--- src/rtl/adrv9009_rsp_ctrl.sv ---
// Sequencer for the RHB3 -> RHB2 receive decimation chain: per-stage clock enables,
// filter reset while idle, and output-valid suppression during the start-up flush.
module adrv9009_rsp_ctrl #(
  parameter int FLUSH_SAMPLES = 64,
  parameter int CNT_W         = 16
) (
  input  logic             clk,
  input  logic             reset,
  input  logic             enable,
  input  logic             in_valid,
  input  logic             bypass_rhb3,
  input  logic             bypass_rhb2,
  output logic             filt_rst,
  output logic             rhb3_ce,
  output logic             rhb2_ce,
  output logic             out_valid,
  output logic [2:0]       dec_ratio,
  output logic [1:0]       state,
  output logic [CNT_W-1:0] out_cnt,
  output logic             cfg_err
);

  typedef enum logic [1:0] {
    S_IDLE  = 2'd0,
    S_FLUSH = 2'd1,
    S_RUN   = 2'd2
  } state_t;

  localparam logic [15:0] FLUSH_LAST = 16'(FLUSH_SAMPLES - 1);

  state_t           state_q, state_n;
  logic             filt_rst_n;
  logic             rhb3_ce_n;
  logic             rhb2_ce_n;
  logic             out_valid_n;
  logic [2:0]       dec_ratio_n;
  logic [CNT_W-1:0] out_cnt_n;
  logic             cfg_err_n;
  logic             ph3_q, ph3_n;
  logic             ph2_q, ph2_n;
  logic [15:0]      flush_cnt_q, flush_cnt_n;
  logic             byp3_q, byp3_n;
  logic             byp2_q, byp2_n;
  logic [1:0]       byp_prev_q;
  logic             s2_tick;
  logic             out_tick;

  assign state = state_q;

  always_ff @(posedge clk or posedge reset) begin
    if (reset) begin
      state_q     <= S_IDLE;
      filt_rst    <= 1'b1;
      rhb3_ce     <= 1'b0;
      rhb2_ce     <= 1'b0;
      out_valid   <= 1'b0;
      dec_ratio   <= 3'd4;
      out_cnt     <= '0;
      cfg_err     <= 1'b0;
      ph3_q       <= 1'b0;
      ph2_q       <= 1'b0;
      flush_cnt_q <= '0;
      byp3_q      <= 1'b0;
      byp2_q      <= 1'b0;
      byp_prev_q  <= 2'b00;
    end else begin
      // NOTE: non-blocking so every register samples the pre-edge next-state values together.
      state_q     <= state_n;
      filt_rst    <= filt_rst_n;
      rhb3_ce     <= rhb3_ce_n;
      rhb2_ce     <= rhb2_ce_n;
      out_valid   <= out_valid_n;
      dec_ratio   <= dec_ratio_n;
      out_cnt     <= out_cnt_n;
      cfg_err     <= cfg_err_n;
      ph3_q       <= ph3_n;
      ph2_q       <= ph2_n;
      flush_cnt_q <= flush_cnt_n;
      byp3_q      <= byp3_n;
      byp2_q      <= byp2_n;
      byp_prev_q  <= {bypass_rhb3, bypass_rhb2};
    end
  end

  always_comb begin
    // NOTE: every output of this block gets a default first, so no path can infer a latch.
    state_n     = state_q;
    filt_rst_n  = filt_rst;
    rhb3_ce_n   = 1'b0;
    rhb2_ce_n   = 1'b0;
    out_valid_n = 1'b0;
    out_cnt_n   = out_cnt;
    cfg_err_n   = 1'b0;
    ph3_n       = ph3_q;
    ph2_n       = ph2_q;
    flush_cnt_n = flush_cnt_q;
    byp3_n      = byp3_q;
    byp2_n      = byp2_q;
    s2_tick     = 1'b0;
    out_tick    = 1'b0;

    unique case (state_q)
      S_IDLE: begin
        filt_rst_n = 1'b1;
        byp3_n     = bypass_rhb3;
        byp2_n     = bypass_rhb2;
        if (enable) begin
          state_n     = S_FLUSH;
          filt_rst_n  = 1'b0;
          ph3_n       = 1'b0;
          ph2_n       = 1'b0;
          flush_cnt_n = '0;
          out_cnt_n   = '0;
        end
      end

      S_FLUSH, S_RUN: begin
        // Config is frozen while running; an edge on the live inputs is only flagged.
        cfg_err_n = ({bypass_rhb3, bypass_rhb2} != byp_prev_q);
        if (!enable) begin
          state_n    = S_IDLE;
          filt_rst_n = 1'b1;
        end else if (in_valid) begin
          rhb3_ce_n = 1'b1;
          s2_tick   = byp3_q | ph3_q;
          ph3_n     = ~byp3_q & ~ph3_q;
          rhb2_ce_n = s2_tick;
          out_tick  = s2_tick & (byp2_q | ph2_q);
          if (s2_tick) begin
            ph2_n = ~byp2_q & ~ph2_q;
          end
          if (state_q == S_FLUSH) begin
            flush_cnt_n = flush_cnt_q + 16'd1;
            if (flush_cnt_q == FLUSH_LAST) begin
              state_n = S_RUN;
            end
          end else begin
            out_valid_n = out_tick;
            out_cnt_n   = out_cnt + CNT_W'(out_tick);
          end
        end
      end

      default: begin
        state_n    = S_IDLE;
        filt_rst_n = 1'b1;
      end
    endcase

    unique case ({byp3_n, byp2_n})
      2'b00:   dec_ratio_n = 3'd4;
      2'b11:   dec_ratio_n = 3'd1;
      default: dec_ratio_n = 3'd2;
    endcase
  end

endmodule

--- config.mk ---
export PLATFORM = asap7
export DESIGN_NAME = adrv9009_rsp_ctrl
export DESIGN_NICKNAME = d
export VERILOG_FILES = /design/src/rtl/adrv9009_rsp_ctrl.sv
export SDC_FILE = /design/constraint.sdc
export NUM_CORES = 1
export LEC_CHECK = 0
export ABC_CLOCK_PERIOD_IN_PS = 330
export BUFFER_PORTS_ARGS = -buffer_cell BUFx2_ASAP7_75t_R
export CAP_MARGIN = 30
export CORE_MARGIN = 1
export CORE_UTILIZATION = 55
export CORNER = TC
export DETAILED_ROUTE_END_ITERATION = 7
export PLACE_DENSITY = 0.85
export SLEW_MARGIN = 20
export SYNTH_ARGS = -nofsm -noshare
export SYNTH_HDL_FRONTEND = slang
export SYNTH_SLANG_ARGS = --single-unit
--- constraint.sdc ---
# times in ps, capacitances in fF
create_clock -name clk -period 330 [get_ports clk]
set_input_delay 16.5 -clock clk [delete_from_list [all_inputs] [get_ports clk]]
set_output_delay 16.5 -clock clk [all_outputs]
set_load 2 [all_outputs]
==> results.cfg, run 1 <==
[sta]
period_share_pct = 90.1
timing.final.hold_violations = 0
maxSlewHeadroom_pct = 63.9
rsz0062_at_grt = no
final.setup_skew_ps = 5.71
setup_tns_ps = 0
setup_viol_count_final = 0
fmax_mhz = 3360
timing.hold.ws_ps = 6.59
slew_viol_final = 0
min_period_ps = 297
worst_pin_slew_ps = 115

[synth]
avgSynthCellArea_um2 = 0.156
synth_common_cells = 48 x DFFASRHQNx1, 33 x INVx1, 18 x AND2x2
synth.distinct_cells = 35
yosysWarnings = 1
synth_top_cell_by_area = DFFASRHQNx1
syn_inst = 233
synth_seq_cells = 48
ys_top_cells_by_area = DFFASRHQNx1 50%, XNOR2x2 4.4%, AND2x2 4.3%
dominantRegCellSynth = DFFASRHQNx1
syn-cell-area_um2 = 36.3
ys_seq_area_share_pct = 50.1
async_flop_share_pct = 100
synth_top_area_share_pct = 50.1
synth.most_common_cell = DFFASRHQNx1

[setup_path]
end_kind = flop
slowest_delay_ps = 92
critPathArrivalTime_ps = 339
cp-start-kind = flop
crit_type = reg2reg
r2r-start = state[1]
slowest_stage = DFFASRHQNx1
crit_start = state[1]
cp_max_fo = 12
worstPathCellList = OA211x2, NAND3x1, OR4x2, XNOR2x2, AND2x2
required_ps = 371

[routing]
vias_per_cell = 5.96
drc = 0
postRouteAntennaNets = 0
vias = 2264
avgRoutedWirePerCell_um = 1.45
postRouteWirelength_um = 551
drt_pre_antenna_iters = 3
drtIter0Drc = 39

[grt]
busiest_layer = M3
grt_use_m3_pct = 15.3
first_global_vias = 2192
grt_max_degree = 31
grt_usage_pct = 7.21
grt-ovfl-total = 0
grt_pass1_wl_um = 942
use_m4_pct = 2.55
globalRoutem2Util_pct = 15.0

[final_layout]
fillers = 336
post-route-util_pct = 68.1
syn2layout_area_growth_pct = 18.2
instances_no_fill = 380
nets = 328
drive_gt1_share_pct = 34.5
antennaDiodeCount = 0

[place]
dp_cells = 361
port_buffers = 31
gp_congestion = 0.535
hpwl_um = 415

[pwr]
powerDensity_mw_per_mm2 = 5470
power.leakage_nw = 30.0
vdd_drop_max_mv = 1.51
finalPower_mw = 0.234

[cts]
cts_tree = done
worstSkewPairLatency_ps = 56
cts.clk_slew.worst_paths_ps = 43
postCtsSetupBuffers = 0
cts_buffer_depth = 2
cts_root_buffer = BUFx2
cts-buffers-inserted = 5
cts_resized = 0
htreeDepth = 2
holdBufCountCts = 12
clock-sinks = 48

[die]
die_w_um = 10.1
start_util_pct = 57.6
num_rows = 29
pin_count = 32
dieArea_um2 = 102
core-area_um2 = 63.0
fp.dieH_um = 10.1

[run]
maxCapViolations = 0

[status]
status = finished clean

[worst_hold_path]
hp-class = in2reg
hp-start = enable
-- power by group --
| part | total, mW | switching, mW | internal (mW) |
|---|---|---|---|
| Combinational | 0.0435 | 0.0246 | 0.0189 |
| Clock | 0.0716 | 0.0534 | 0.0182 |
| Sequential | 0.119 | 0.00636 | 0.113 |
| Total | 0.234 | 0.0844 | 0.150 |
-- state kept, by name, indices dropped and copies added (netlist names) --
signal,cells
ph2_q,1
flush_cnt_q,16
rhb3_ce,1
out_cnt,16
byp3_q,1
ph3_q,1
cfg_err,1
rhb2_ce,1
filt_rst,1
state,2
out_valid,1
byp2_q,1
byp_prev_q,2
dec_ratio,3
-- per-stage QoR --
step | worst slack (ps) | area [µm²]
6_report | 32.7 | 42.9
5_1_grt | 24.8 | 42.9
4_1_cts | 34.2 | 42.9
3_5_place_dp | 39.8 | 41.5
3_3_place_gp | 43.8 | 41.5
2_1_floorplan | 58.8 | 38.3
-- kinds of logic after synthesis --
family,count (synthesis),share of synthesized area (%)
flip-flops,48,50.1
AND/OR/NAND/NOR,91,24.6
AO/OA/AOI/OAI,27,8.44
buffers and inverters,44,6.91
adder cells (fa/ha/maj),1,0.362
other,1,0.121
XOR/XNOR,21,9.40
-- cell type report --
| cell class | count | area, µm² | share of cell area [%] |
|---|---|---|---|
| well taps | 58 | 1.69 | 3.94 |
| clock buffers | 5 | 0.365 | 0.850 |
| inverters | 33 | 1.46 | 3.40 |
| repair buffers | 46 | 3.40 | 7.92 |
| flip-flops and latches | 48 | 18.2 | 42.4 |
| clock inverters | 2 | 0.146 | 0.340 |
| multi-input cells | 140 | 15.5 | 36.2 |
| tie cells | 48 | 2.10 | 4.89 |
-- layer usage --
| layer | wire, µm | up-vias |
|---|---|---|
| M1 | - | 885 |
| M2 | 190 | 1227 |
| M3 | 286 | 127 |
| M4 | 56 | 25 |
| M5 | 18 | 0 |
| M6 | 0 | 0 |
| M7 | 0 | - |
-- cell usage in the layout (no fill, tap or decap) --
cell and n:
AND5x1 3, OR3x2 1, MAJx2 1, XNOR2x2 10, OAI21x1 9, INVx1 32, OR3x1 8, NOR2x1 8
DFFASRHQNx1 48, AOI211x1 1, OR5x1 1, NAND3x2 1, AO21x1 8, OAI22x1 1, XNOR2x1 3, BUFx2 48
OR2x2 5, BUFx3 3, AOI22x1 1, INVx2 1, AND3x2 1, OA211x2 2, NAND2x1 8, NAND3x1 1
OR4x2 4, AND4x1 4, AND2x4 2, AND3x1 16, OR4x1 8, AND2x2 18, TIEHIx1 48, AOI221x1 1
NOR3x1 2, XOR2x2 8, INVx3 2, OA21x2 4
-- final timing paths --
path	to	slack [ps]	cells after the start
worst min-delay path	out_valid	7	3
worst max register to register	out_cnt[11]	33	5
worst min register to register	ph3_q	63	1
worst max-delay path	out_cnt[11]	33	5
min in group asynchronous	flush_cnt_q[10]	12	4
max in group asynchronous	flush_cnt_q[5]	221	5
-- worst max-delay path: cells and delay by family (launching register included) --
kind / cells / cell delay, ps
AO/OA/AOI/OAI: 1 / 45
XOR/XNOR: 1 / 32
flip-flops: 1 / 92
AND/OR/NAND/NOR: 3 / 112
(Power assumes the default switching activity.)
==> run 2: changes to the inputs <==
--- a/config.mk
+++ b/config.mk
@@ -6,7 +6,7 @@
 export NUM_CORES = 1
 export LEC_CHECK = 0
 export ABC_CLOCK_PERIOD_IN_PS = 330
-export BUFFER_PORTS_ARGS = -buffer_cell BUFx2_ASAP7_75t_R
+export BUFFER_PORTS_ARGS = -buffer_cell BUFx4_ASAP7_75t_R
 export CAP_MARGIN = 30
 export CORE_MARGIN = 1
 export CORE_UTILIZATION = 55
==> results.cfg, run 2 (synthesis results as in run 1) <==
[routing]
avgRoutedWirePerCell_um = 1.43
m2_length_um = 192
drt_pre_antenna_iters = 4
m3WireLength_um = 285
postRouteWirelength_um = 547
vias = 2318
vias_per_cell = 6.05
wl_m4_um = 52
drtIter0Drc = 39
postRouteAntennaNets = 0
drc = 0

[setup_path]
required_ps = 370
critical-path-top-delay-family = simple AND/OR/NAND/NOR gates
slowest_delay_ps = 82
worstRegToRegCells = 5
rrSetupSlack_ps = 41
crit_type = reg2reg
worst_path_most_repeated_cell = OR4x1
slowest_stage = DFFASRHQNx1
cp-start-kind = flop
path_depth = 5
worstPathCellList = OR4x1, OR4x1, OR4x2, XNOR2x1, AND2x4
cp_num_buf_inv = 0
r2r-start = out_cnt[7]
critPathArrivalTime_ps = 329
cp_max_fo = 4
regToRegEndpoint = out_cnt[14]
end_kind = flop

[cts]
clock-sinks = 48
cts_buffer_depth = 2
cts_root_buffer = BUFx2
postCtsSetupBuffers = 0
worstSkewPairLatency_ps = 58
cts_tree = done
cts-buffers-inserted = 5
cts_resized = 0
cts.clk_slew.worst_paths_ps = 47
htreeDepth = 2

[die]
fp.dieH_um = 10.1
dieArea_um2 = 102
die_w_um = 10.1
core-area_um2 = 63.0
num_rows = 29
pin_count = 32
start_util_pct = 57.6

[worst_hold_path]
whs_endpoint = out_valid
hp-class = in2reg
hold_depth = 3
hp-start = in_valid

[final_layout]
post-route-util_pct = 70.1
top_regs = flush_cnt_q x16, out_cnt x16, dec_ratio x3
antennaDiodeCount = 0
instances_no_fill = 383
layout_common_cells = 48 x DFFASRHQNx1, 48 x TIEHIx1, 32 x INVx1
drive_gt1_share_pct = 35.1
nets = 330
syn2layout_area_growth_pct = 21.7

[pwr]
switching_share_pct = 34.7
vdd_drop_max_mv = 2.31
clockPowerShare_pct = 34.0
powerDensity_mw_per_mm2 = 5680
power.leakage_nw = 33.1
finalPower_mw = 0.251
internal_power_mw = 0.164
p_seq_share_pct = 47.7
combPwrFrac_pct = 18.4
switchingPower_mw = 0.0870

[sta]
maxSlewHeadroom_pct = 63.3
final.setup_skew_ps = 7.69
timing.final.hold_violations = 0
fmax_mhz = 3470
slew_viol_final = 0
setup_tns_ps = 0
period_share_pct = 87.5
setup_viol_count_final = 0
rsz0062_at_grt = no
worst_pin_slew_ps = 117
min_period_ps = 289

[grt]
grt_usage_pct = 7.02
first_global_vias = 2128
grt_max_degree = 39
grt-ovfl-total = 0
grt_pass1_wl_um = 941

[status]
status = finished clean

[place]
gp_congestion = 0.544
dp_cells = 362
port_buffers = 31
hpwl_um = 412

[run]
maxCapViolations = 0
==> run 2: metal layers <==
metal / GRT usage (%) / share of wire [%]
M2: 15.4 / 35
M3: 14.6 / 52
M4: 2.39 / 9.5
M5: 1.82 / 2.9
M6: 0 / 0
M7: 0 / 0
==> run 2: worst reg2reg max path: stages (launching register included) <==
cell and delay, ps:
DFFASRHQNx1 82, OR4x1 49, OR4x1 49, OR4x2 53, XNOR2x1 17, AND2x4 21
==> run 2: power by group through the flow <==
stage                     logic (mW)  clock network, mW  registers, mW
after floorplan               0.0341                  0          0.123
after global placement        0.0431                  0          0.124
after detailed placement      0.0435                  0          0.124
after CTS                     0.0459             0.0862          0.120
after global routing          0.0487             0.0903          0.120
final                         0.0461             0.0852          0.120
==> run 2: layout make-up <==
| cell class | count | area [µm²] |
|---|---|---|
| tie | 48 | 2.10 |
| inverter | 33 | 1.46 |
| clock buffer | 6 | 0.539 |
| sequential | 48 | 18.2 |
| timing repair buffer | 48 | 4.46 |
| clock inverter | 2 | 0.175 |
| multi-input combinational | 140 | 15.5 |
| fill | 314 | 18.8 |
| tap | 58 | 1.69 |
==> run 2: worst max path at each step <==
stage | startpoint | slack [ps] | to
6_report | out_cnt[7] | 41 | out_cnt[14]
5_1_grt | out_cnt[7] | 35 | out_cnt[14]
4_1_cts | state[0] | 43 | out_cnt[15]
2_1_floorplan | state[0] | 59 | flush_cnt_q[12]
3_5_place_dp | state[0] | 51 | out_cnt[15]
3_3_place_gp | state[0] | 56 | out_cnt[15]
==> run 2: timing repair <==
action | in CTS | in global routing
setup endpoints to repair | 0 | 0
hold buffers | 12 | 1
endpoints found under the hold margin | 17 | 8
==> run 2: through the flow <==
step | worst slack [ps] | hold slack (ps) | instance area (µm²)
finish | 41.4 | 3.68 | 44.2
global route | 34.6 | 0.508 | 44.2
CTS | 43.4 | 0.726 | 44.1
detailed placement | 50.9 | 31.6 | 42.5
global placement | 55.7 | 31.4 | 42.5
floorplan | 58.8 | 6.12 | 38.3
==> run 3: changes to the inputs <==
--- a/config.mk
+++ b/config.mk
@@ -12,7 +12,7 @@
 export CORE_UTILIZATION = 55
 export CORNER = TC
 export DETAILED_ROUTE_END_ITERATION = 7
-export PLACE_DENSITY = 0.85
+export PLACE_DENSITY = 0.77
 export SLEW_MARGIN = 20
 export SYNTH_ARGS = -nofsm -noshare
 export SYNTH_HDL_FRONTEND = slang
==> results.cfg, run 3 (synthesis results as in run 1) <==
[status]
status = finished clean

[die]
die_w_um = 10.1
num_rows = 29
fp.dieH_um = 10.1
core-area_um2 = 63.0
dieArea_um2 = 102
pin_count = 32
start_util_pct = 57.6

[pwr]
internal_power_mw = 0.170
vdd_drop_max_mv = 2.13
clockPowerShare_pct = 34.3
p_seq_share_pct = 47.4
power.leakage_nw = 32.9
switching_share_pct = 32.5
powerDensity_mw_per_mm2 = 5740
switchingPower_mw = 0.0820
combPwrFrac_pct = 18.3

[worst_hold_path]
hp-class = in2async

[routing]
m3WireLength_um = 299
avgRoutedWirePerCell_um = 1.54
wl_m4_um = 47
drtIter0Drc = 63
drt_pre_antenna_iters = 6
m2_length_um = 216
vias = 2345
vias_per_cell = 6.19
drc = 0
postRouteWirelength_um = 585
postRouteAntennaNets = 0

[cts]
cts_buffer_depth = 2
cts-buffers-inserted = 5
htreeDepth = 2
cts_resized = 0
cts.clk_slew.worst_paths_ps = 41
worstSkewPairLatency_ps = 55
cts_tree = done
clock-sinks = 48
cts_root_buffer = BUFx2

[setup_path]
cp-start-kind = flop
crit_type = reg2reg
cp_max_fo = 9
required_ps = 370
critPathArrivalTime_ps = 332
end_kind = flop

[grt]
grt_usage_pct = 7.53
grt_pass1_wl_um = 998
grt-ovfl-total = 0
grt_max_degree = 31
first_global_vias = 2221

[sta]
timing.hold.ws_ps = 3.83
setup_tns_ps = 0
worst_pin_slew_ps = 115
timing.final.hold_violations = 0
slew_viol_final = 0
fmax_mhz = 3420
maxSlewHeadroom_pct = 64.0
min_period_ps = 292
setup_viol_count_final = 0
setup_ws_ps = 37.7
final.setup_skew_ps = 5.78
period_share_pct = 88.6
rsz0062_at_grt = no

[place]
gp_congestion = 0.540
dp_cells = 362
hpwl_um = 427
post-place-ws_ps = 45.2
port_buffers = 31

[final_layout]
nets = 327
drive_gt1_share_pct = 34.3
post-route-util_pct = 69.8
layout_common_cells = 48 x DFFASRHQNx1, 48 x TIEHIx1, 32 x INVx1
syn2layout_area_growth_pct = 21.1
top_regs = flush_cnt_q x16, out_cnt x16, dec_ratio x3
antennaDiodeCount = 0
instances_no_fill = 379

[run]
maxCapViolations = 0
[run 3: layout make-up]
cell class	count	area, µm²
well taps	58	1.69
tie cells	48	2.10
flip-flops and latches	48	18.2
repair buffers	45	4.24
fillers	348	19.1
clock buffers	7	0.714
inverters	33	1.46
multi-input cells	140	15.5
[run 3: path summary, 6_finish.rpt]
check | end | from | cells past startpoint | slack (ps)
max reg2reg | flush_cnt_q[12] | state[0] | 6 | 38
min in group clk | out_valid | in_valid | 3 | 8
max in group asynchronous | flush_cnt_q[11] | reset | 4 | 234
max | flush_cnt_q[12] | state[0] | 6 | 38
min | out_cnt[4] | reset | 3 | 4
min reg2reg | ph3_q | ph3_q | 1 | 63
[run 3: timing repair]
item	in CTS	in global routing
setup buffers	0	0
endpoints found under the hold margin	29	0
hold buffers	10	0
endpoints found under the setup margin	0	0
[run 3: worst max-delay path: stages, from the launching register on]
cell and delay (ps):
DFFASRHQNx1 69, BUFx3 32, OA211x2 46, NAND3x2 20, OR4x2 53, XOR2x2 36
AND2x2 19
[run 3: metal layers]
metal | track usage [%] | share of wire [%] | up-vias
M1 | - | - | 883
M2 | 16.4 | 37 | 1305
M3 | 15.9 | 51 | 131
M4 | 2.07 | 8.0 | 26
M5 | 2.24 | 3.8 | 0
M6 | 0 | 0 | 0
M7 | 0 | 0 | -
[run 3: per-stage QoR]
stage	area [µm²]	power, mW
after detailed placement	42.5	0.168
after CTS	43.9	0.254
after global routing	43.9	0.260
after global placement	42.5	0.167
after floorplan	38.3	0.157
final	43.9	0.252
[run 3: power groups by stage]
stage	registers, mW	clock network (mW)	logic (mW)
after global placement	0.124	0	0.0436
final	0.120	0.0866	0.0461
after detailed placement	0.124	0	0.0440
after CTS	0.120	0.0879	0.0460
after floorplan	0.123	0	0.0341
after global routing	0.120	0.0912	0.0486
